<file path="src/rtl/fpu_cvt_sched.sv">
// Two-port scheduler in front of a shared combinational int-to-bf16 converter.
// One request in flight: IDLE grants a port, CONV samples the converter, RESP holds the result.
module fpu_cvt_sched #(
    parameter int RR_EN = 1,
    parameter int CNT_W = 16
) (
    input  logic             clk_i,
    input  logic             rst_i,
    input  logic [1:0]       req_valid_i,
    output logic [1:0]       req_ready_o,
    input  logic [63:0]      req_int_i,
    input  logic [3:0]       req_mode_i,
    output logic [1:0]       rsp_valid_o,
    input  logic [1:0]       rsp_ready_i,
    output logic [15:0]      rsp_fp_o,
    output logic [31:0]      cvt_int_o,
    output logic [1:0]       cvt_mode_o,
    input  logic [15:0]      cvt_fp_i,
    output logic             busy_o,
    output logic [CNT_W-1:0] done_cnt_o
);

    localparam logic [1:0] S_IDLE = 2'd0;
    localparam logic [1:0] S_CONV = 2'd1;
    localparam logic [1:0] S_RESP = 2'd2;

    logic [1:0]       state_q, state_d;
    logic [31:0]      op_q, op_d;
    logic [1:0]       mode_q, mode_d;
    logic             id_q, id_d;
    logic [15:0]      res_q, res_d;
    logic             last_q, last_d;
    logic [CNT_W-1:0] cnt_q, cnt_d;

    logic [31:0] port_int  [2];
    logic [1:0]  port_mode [2];
    logic        grant_id;
    logic        accept;
    logic        rsp_hs;

    for (genvar gi = 0; gi < 2; gi++) begin : g_port
        assign port_int[gi]  = req_int_i[gi*32 +: 32];
        assign port_mode[gi] = req_mode_i[gi*2 +: 2];
    end

    // Contention goes to the port not granted last (round-robin) or to port 0 (fixed).
    always_comb begin
        grant_id = 1'b0;
        if (req_valid_i == 2'b11) begin
            grant_id = (RR_EN != 0) ? ~last_q : 1'b0;
        end else begin
            grant_id = req_valid_i[1];
        end
    end

    assign accept = (state_q == S_IDLE) && (|req_valid_i) && !rst_i;
    assign rsp_hs = (state_q == S_RESP) && rsp_ready_i[id_q];

    always_comb begin
        state_d = state_q;
        op_d    = op_q;
        mode_d  = mode_q;
        id_d    = id_q;
        res_d   = res_q;
        last_d  = last_q;
        cnt_d   = cnt_q;
        case (state_q)
            S_IDLE: begin
                if (accept) begin
                    op_d    = port_int[grant_id];
                    mode_d  = port_mode[grant_id];
                    id_d    = grant_id;
                    last_d  = grant_id;
                    state_d = S_CONV;
                end
            end
            S_CONV: begin
                res_d   = cvt_fp_i;
                state_d = S_RESP;
            end
            S_RESP: begin
                if (rsp_hs) begin
                    state_d = S_IDLE;
                    if (cnt_q != {CNT_W{1'b1}}) begin
                        cnt_d = cnt_q + {{(CNT_W-1){1'b0}}, 1'b1};
                    end
                end
            end
            default: state_d = S_IDLE;
        endcase
    end

    // Pointer resets to 1 so port 0 wins the first contention.
    always_ff @(posedge clk_i) begin
        if (rst_i) begin
            state_q <= S_IDLE;
            op_q    <= '0;
            mode_q  <= '0;
            id_q    <= 1'b0;
            res_q   <= '0;
            last_q  <= 1'b1;
            cnt_q   <= '0;
        end else begin
            state_q <= state_d;
            op_q    <= op_d;
            mode_q  <= mode_d;
            id_q    <= id_d;
            res_q   <= res_d;
            last_q  <= last_d;
            cnt_q   <= cnt_d;
        end
    end

    assign req_ready_o = accept ? (grant_id ? 2'b10 : 2'b01) : 2'b00;
    assign rsp_valid_o = (state_q == S_RESP) ? (id_q ? 2'b10 : 2'b01) : 2'b00;
    assign rsp_fp_o    = (state_q == S_RESP) ? res_q : 16'h0000;
    assign cvt_int_o   = (state_q == S_CONV) ? op_q : 32'h0;
    assign cvt_mode_o  = (state_q == S_CONV) ? mode_q : 2'b00;
    assign busy_o      = (state_q != S_IDLE);
    assign done_cnt_o  = cnt_q;

endmodule

</file>
<file path="config.mk">
export PLATFORM = ihp-sg13g2
export DESIGN_NAME = fpu_cvt_sched
export DESIGN_NICKNAME = d
export VERILOG_FILES = /design/src/rtl/fpu_cvt_sched.sv
export SDC_FILE = /design/constraint.sdc
export NUM_CORES = 1
export LEC_CHECK = 0
export BUFFER_PORTS_ARGS = -buffer_cell sg13g2_buf_2
export CAP_MARGIN = 30
export CORE_ASPECT_RATIO = 1.25
export CORE_UTILIZATION = 30
export DETAILED_ROUTE_END_ITERATION = 12
export PLACE_DENSITY_LB_ADDON = 0.15
export SYNTH_ARGS = -nofsm -noshare
export SYNTH_HDL_FRONTEND = slang
export SYNTH_SLANG_ARGS = --single-unit
</file>
<file path="constraint.sdc">
create_clock -name clk_i -period 1.45 [get_ports clk_i]
set_clock_uncertainty 0.15 [all_clocks]
set_input_delay 0.29 -clock clk_i [delete_from_list [all_inputs] [get_ports clk_i]]
set_output_delay 0.29 -clock clk_i [all_outputs]
set_load 0.05 [all_outputs]
</file>
==> key figures, run 1 <==
Run status
  • Run status: finished with violations
  • Failing checks: max-fanout violations, negative setup slack

Floorplanning
  • Area of the die: roughly 38000 um^2
  • Standard cell core area: ~25000 um^2
  • Number of standard-cell rows in the floorplan: between 40 and 50
  • Number of tap instances: 0
  • Initial core utilization: approximately 31%
  • # IOs: approximately 160
  • Die Y-Extent: about 210 um
  • Die W: ~180 um

STA
  • Achievable frequency: around 670 MHz
  • Slew Limit Fails: 0
  • Pin slew with the least headroom to its limit: ~230 ps
  • # setup viols final: 23
  • Number of max-fanout violations in the final report: 1
  • Headroom to the max-slew limit: 90.93%
  • Worst hold margin: about 22 ps
  • Portion of the clock cycle consumed by the worst path in the final layout: 103.1%
  • Final hold violation count: 0
  • Final period demand of the worst path: 1495 ps
  • Unrepaired setup endpoints after global routing: true
  • Final worst slack: -44.71 ps

Worst setup path
  • Required time at the worst-slack endpoint: between 1000 and 1500 ps
  • CP max FO: 4
  • Startpoint type of the worst setup path: flop
  • Arrival time reported for the critical path endpoint: roughly 1100 ps
  • Worst setup path class: reg2out
  • Critical path endpoint category: output pin

Detailed routing
  • Total via count in the routed design: 4174
  • Wire length on Metal4: between 90 and 100 um
  • Routed Metal3 length: between 8000 and 9000 um
  • Antenna viol nets, final: 0
  • Metal2 wire length: roughly 11000 um
  • Routed via count divided by cell count: about 5.0
  • Aggregate routed wire length: around 19000 um
  • Detailed-router iteration count before antenna repair: 4
  • Max layer used: Metal4
  • DRC viols: 0
  • Wire per inst: ~23 um
  • Number of design-rule violations left by the first detailed-router iteration: 192

Placement
  • Final HPWL DP: between 15000 and 20000 um
  • GPL Wtd Cong: about 0.57
  • Pre-CTS WS: 9.049 ps
  • I/O Buffers: 160

Hold path
  • Class of the most critical hold timing path: in2reg

Finish
  • Final net count: 909
  • Core utilization of the finished layout: between 40% and 50%
  • Inserted Diodes: 0
  • Proportion of layout cells with a drive suffix above 1: 29.63%
  • Number of filler instances in the final layout: approximately 1500
  • Layout area overhead: 55.91%

Clock tree
  • Clock tree from TritonCTS: done
  • Number of clock buffers inserted by TritonCTS: 17
  • Clk root buf: sg13g2_buf_8
  • CTS Sinks: 70
  • Max H-tree Level: 4
  • Clock transition at the register clock pins on the worst setup and hold paths after CTS: ~30 ps
  • Source-to-sink clock delay at the later pin of the worst-skew pair: between 200 and 300 ps
  • Maximum clock path buffer count: 2

Power and ir drop
  • Maximum resistive drop on vdd: 8.442 mV
  • Share of total power in combinational logic: around 16%
  • Switching portion of total power: 20.21%
  • Net load switching power: approximately 1.3 mW
  • Clk pwr share: a little under two fifths
  • Cell-internal power: 5.005 mW
  • Pwr/cell area: ~530 nW/um^2
  • Leak Pwr: between 800 and 900 nW
  • Sequential fraction of design power: between 40% and 50%

Yosys
  • Summed instance area of the synthesized netlist: approximately 7600 um^2
  • Synthesized area per cell: ~14 um^2
  • Number of warning messages in the yosys log: 1
  • Register bit count reported by yosys: 70
  • Fraction of synthesized cell area taken by the top area cell type: 44.89%
  • Gate count of the mapped netlist: between 500 and 600
  • Share of synthesized area occupied by flip-flops and latches: between 40 and 50%
  • Unique masters post-synth: 26
  • Top cells by area, synth: sg13g2_dfrbpq_1, sg13g2_nor3_1, sg13g2_a21oi_1, sg13g2_and2_1, sg13g2_and3_1
  • Area leader, netlist: sg13g2_dfrbpq_1

Global route
  • Vias in the first global route: approximately 4400
  • Gr usage total: between 6 and 7%
  • Global-route wire length before repair: between 20000 and 30000 um
  • Antenna violations before repair: 0
  • Sum of overflow across all layers after global routing: 0
  • Pin count of the biggest net entering global routing: 17

Job
  • MaxCap Viol Count: 0
-- state kept, by name, indices dropped and copies added (netlist names) --
| name | cells |
|---|---|
| op_q | 32 |
| mode_q | 2 |
| last_q | 1 |
| res_q | 16 |
| state_q | 2 |
| done_cnt_o | 16 |
| id_q | 1 |
-- metrics by stage --
stage	cells	setup TNS [ps]	cell area, um^2	power (mW)
5_1_grt	827	-3855	11910	6.528
6_report	827	-415.7	11910	6.273
2_1_floorplan	598	0	8150	3.403
4_1_cts	823	-1314	11660	6.277
3_5_place_dp	786	0	9780	3.705
3_3_place_gp	786	0	9780	3.695
-- cell type report --
| cell class | instances | area [um^2] | share of cell area (%) |
|---|---|---|---|
| multi-input combinational | 367 | 3549 | 29.80 |
| inverter | 39 | 212.3 | 1.782 |
| tie | 70 | 508.0 | 4.266 |
| sequential | 70 | 3433 | 28.82 |
| clock inverter | 10 | 54.43 | 0.4570 |
| clock buffer | 17 | 749.3 | 6.292 |
| timing repair buffer | 254 | 3404 | 28.58 |
-- path summary, 6_finish.rpt --
check | cells after the start | endpoint | start | slack, ps
max | 5 | req_ready_o[0] | state_q[1] | -40
min | 3 | res_q[4] | cvt_fp_i[4] | 20
max reg2reg | 8 | op_q[1] | state_q[1] | 100
min reg2reg | 2 | res_q[14] | res_q[14] | 140
-- placed cells by master, fill, tap and decap left out, drive strengths merged, types with 6 or more instances in the layout --
cell type / n
nor2: 52
inv: 49
nand2: 39
nand3: 6
nor3: 77
and2: 56
and3: 34
buf: 267
a21oi: 62
dfrbpq: 70
mux2: 11
tiehi: 70
nor2b: 12
-- power by group through the flow --
stage               clock network (mW)  registers (mW)  logic (mW)
global route                      2.52            2.89        1.12
CTS                               2.42            2.88       0.975
floorplan                            0            2.88       0.524
finish                            2.37            2.87        1.03
detailed placement                   0            2.90       0.807
global placement                     0            2.89       0.801
-- per-layer routing --
metal	global-route usage, %	up-vias
Metal1	-	2322
Metal2	17.38	1816
Metal3	10.78	36
Metal4	0	0
Metal5	0	-
-- what timing repair did --
action                                  in CTS  in global routing
resized for setup                          139                 33
hold endpoints to repair                     4                  0
pin swaps                                   10                  3
setup buffers                                6                  4
hold buffers                                 4                  0
endpoints found under the setup margin      54                 77
-- cells by family after synthesis --
group / after synthesis / share of synthesized area [%]
AND/OR/NAND/NOR: 292 / 35.11
buffers and inverters: 91 / 9.335
flip-flops: 70 / 44.89
AO/OA/AOI/OAI: 64 / 7.957
multiplexers: 11 / 2.613
other: 1 / 0.09501
-- synth_stat cells, drive strengths merged --
cell type and n:
mux2 11, nor4 2, nor2b 12, buf 52, nand4 5, nand2 39
nor3 77, and4 5, nor2 52, or3 1, nand2b 1, or2 2
a221oi 1, a21oi 62, tiehi 1, o21ai 1, inv 39, nand3 6
and3 34, dfrbpq 70, and2 56
-- worst max-delay path, cell delays in order (launching register included) --
cell and delay (ps):
sg13g2_dfrbpq_2 190, sg13g2_or2_2 150, sg13g2_or2_1 130, sg13g2_buf_2 90, sg13g2_nor3_2 90, sg13g2_buf_8 120
(Power assumes the default switching activity.)
==> inputs of run 2 (changes only) <==
==> constraint.sdc (replaced) <==
create_clock -name clk_i -period 1.25 [get_ports clk_i]
set_clock_uncertainty 0.15 [all_clocks]
set_input_delay 0.25 -clock clk_i [delete_from_list [all_inputs] [get_ports clk_i]]
set_output_delay 0.25 -clock clk_i [all_outputs]
set_load 0.05 [all_outputs]
==> key figures, run 2 (synthesis gave the netlist of run 1 again) <==
Detailed routing
  • Total via count in the routed design: 4293 (was 4174)
  • Routed via count divided by cell count: 4.952 (was 5.047)
  • Wire per inst: 23.18 um (was 23.01 um)
  • Aggregate routed wire length: 20090 um (was 19030 um)
  • Detailed-router iteration count before antenna repair: 4 (unchanged)
  • Number of design-rule violations left by the first detailed-router iteration: 183 (was 192)
  • DRC viols: 0 (unchanged)
  • Antenna viol nets, final: 0 (unchanged)

Placement
  • I/O Buffers: 160 (unchanged)
  • GPL Wtd Cong: 0.5709 (was 0.5697)
  • Final HPWL DP: 15650 um (was 15270 um)
  • Number of placed cells counting well taps: 804 (was 786)
  • Pre-CTS WS: -102.1 ps (was 9.049 ps)

STA
  • Unrepaired setup endpoints after global routing: true (unchanged)
  • Final period demand of the worst path: 1490 ps
  • Pin slew with the least headroom to its limit: 221.9 ps (was 227.5 ps)
  • Achievable frequency: 671.0 MHz
  • Worst hold margin: 48.47 ps (was 22.25 ps)
  • Final worst slack: -240.2 ps (was -44.71 ps)
  • Headroom to the max-slew limit: 91.15% (was 90.93%)
  • Portion of the clock cycle consumed by the worst path in the final layout: 119.2%
  • # setup viols final: 70 (was 23)
  • Sum of negative setup slack: -11040 ps (was -415.7 ps)
  • Final hold violation count: 0 (unchanged)
  • Slew Limit Fails: 0 (unchanged)
  • Number of max-fanout violations in the final report: 1 (unchanged)

Clock tree
  • Clock transition at the register clock pins on the worst setup and hold paths after CTS: 30 ps (about the same)
  • Number of clock buffers inserted by TritonCTS: 17 (unchanged)
  • Source-to-sink clock delay at the later pin of the worst-skew pair: 290 ps (about the same)
  • Maximum clock path buffer count: 2 (unchanged)
  • Clock tree from TritonCTS: done (unchanged)
  • Clk root buf: sg13g2_buf_8 (unchanged)
  • CTS Sinks: 70 (unchanged)
  • Max H-tree Level: 4 (unchanged)

Hold path
  • Hold depth: 3 (unchanged)
  • Class of the most critical hold timing path: in2reg (unchanged)

Floorplanning
  • Die W: 177.7 um (unchanged)
  • Number of tap instances: 0 (unchanged)
  • Standard cell core area: 24700 um^2 (unchanged)
  • Die Y-Extent: 213.4 um (unchanged)
  • Number of standard-cell rows in the floorplan: 46 (unchanged)
  • # IOs: 161 (unchanged)
  • Area of the die: 37930 um^2 (unchanged)
  • Initial core utilization: 30.92% (unchanged)

Power and ir drop
  • Leak Pwr: 850.9 nW (was 895.5 nW)
  • Pwr/cell area: 582.3 nW/um^2 (was 526.7 nW/um^2)
  • Maximum resistive drop on vdd: 6.320 mV (was 8.442 mV)

Worst setup path
  • CP max FO: 8 (was 4)
  • FF-to-FF path depth: 8 (unchanged)
  • Maximum single-stage delay on the critical path: 190 ps (about the same)
  • CP delay by family, top: buffers and inverters (was simple AND/OR/NAND/NOR gates)
  • Slowest cell on crit path: sg13g2_dfrbpq_2 (unchanged)
  • Ordered cell list for the critical path: buf_2 -> nor2b_2 -> buf_2 -> buf_8 -> and2_1 -> buf_8 (was or2_2 -> or2_1 -> buf_2 -> nor3_2 -> buf_8)
  • Worst setup path class: reg2out (unchanged)
  • Arrival time reported for the critical path endpoint: 1090 ps (was 1050 ps)
  • Required time at the worst-slack endpoint: 850 ps (was 1010 ps)
  • Crit. path cell count: 6 (was 5)
  • Startpoint type of the worst setup path: flop (unchanged)
  • Worst path bufs/invs: 4 (was 2)
  • Critical path endpoint category: output pin (unchanged)

Global route
  • Global-route wire length before repair: 30870 um (was 29290 um)
  • Pin count of the biggest net entering global routing: 17 (unchanged)
  • Antenna violations before repair: 0 (unchanged)
  • Gr usage total: 7.208% (was 6.880%)
  • Vias in the first global route: 4662 (was 4373)
  • Sum of overflow across all layers after global routing: 0 (unchanged)

Finish
  • Most frequent cells in the layout: sg13g2_buf_2, sg13g2_buf_8, sg13g2_tiehi, sg13g2_buf_1 (was sg13g2_buf_2, sg13g2_nor3_1, sg13g2_tiehi, sg13g2_buf_8, sg13g2_dfrbpq_1)
  • Layout area overhead: 69.88% (was 55.91%)
  • Number of filler instances in the final layout: 1441 (was 1509)
  • Inserted Diodes: 0 (unchanged)
  • Count of non-filler cells in the finished layout: 867 (was 827)
  • Flip-flop count of the largest register after layout: 32 (unchanged)
  • Most common library cell in the layout ignoring fill and taps: sg13g2_buf_2 (unchanged)
  • Core utilization of the finished layout: 52.53% (was 48.21%)
  • Top reg by flops: op_q (unchanged)
  • Final net count: 944 (was 909)
  • Proportion of layout cells with a drive suffix above 1: 37.14% (was 29.63%)

Job
  • MaxCap Viol Count: 0 (unchanged)

Run status
  • Run status: finished with violations (unchanged)
  • Failing checks: max-fanout violations, negative setup slack (unchanged)
-- run 2: changes by cell type in the layout (fill, tap and decap cells not counted), moves of 7 or more --
cell	previous run	this run
sg13g2_dfrbpq_1	68	54
sg13g2_buf_1	58	65
sg13g2_dfrbpq_2	2	16
sg13g2_nor3_2	2	30
sg13g2_buf_8	68	75
sg13g2_dlygate4sd3_1	4	16
sg13g2_nor3_1	75	47
-- run 2: stage by stage --
stage	cell area (um^2)	power [mW]
after floorplan	8239	3.962
after global placement	10200	4.384
after detailed placement	10220	4.397
after CTS	12300	7.459
after global routing	12980	7.860
final	12980	7.556
-- run 2: power by group --
group	internal (mW)	switching (mW)	total, mW
Clock	1.98	0.821	2.80
Combinational	0.763	0.650	1.41
Sequential	3.28	0.0651	3.34
-- run 2: path summary, 6_finish.rpt --
check        startpoint             end  slack [ps]
min reg2reg   res_q[15]       res_q[15]         140
max          state_q[1]   cvt_int_o[24]        -240
max reg2reg  state_q[1]  done_cnt_o[11]        -120
min               rst_i      state_q[0]          50
-- run 2: repair_timing --
item,4_1_cts,5_1_grt
gates resized for setup,131,88
hold buffers,16,0
endpoints found under the hold margin,16,0
setup endpoints to repair,68,120
pin swaps,12,12
setup buffers,15,7
-- run 2: tightest hold or removal path: stages --
cell,delay (ps)
sg13g2_buf_2,90
sg13g2_nor2_2,50
sg13g2_buf_1,60
-- run 2: layout make-up --
| class | instances | area [um^2] | area share [%] |
|---|---|---|---|
| Inverter | 39 | 212.3 | 1.636 |
| Tie cell | 70 | 508.0 | 3.915 |
| Multi-Input combinational cell | 367 | 3801 | 29.29 |
| Clock inverter | 10 | 54.43 | 0.4195 |
| Sequential cell | 70 | 3458 | 26.65 |
| Timing Repair Buffer | 289 | 4157 | 32.03 |
| Clock buffer | 22 | 785.6 | 6.054 |
-- run 2: per-layer routing --
metal / routed length [um] / vias to the layer above / track usage [%]
Metal4: 328 / 0 / 0.1061
Metal3: 8526 / 69 / 11.10
Metal5: 0 / - / 0
Metal1: - / 2392 / -
Metal2: 11240 / 1832 / 18.36
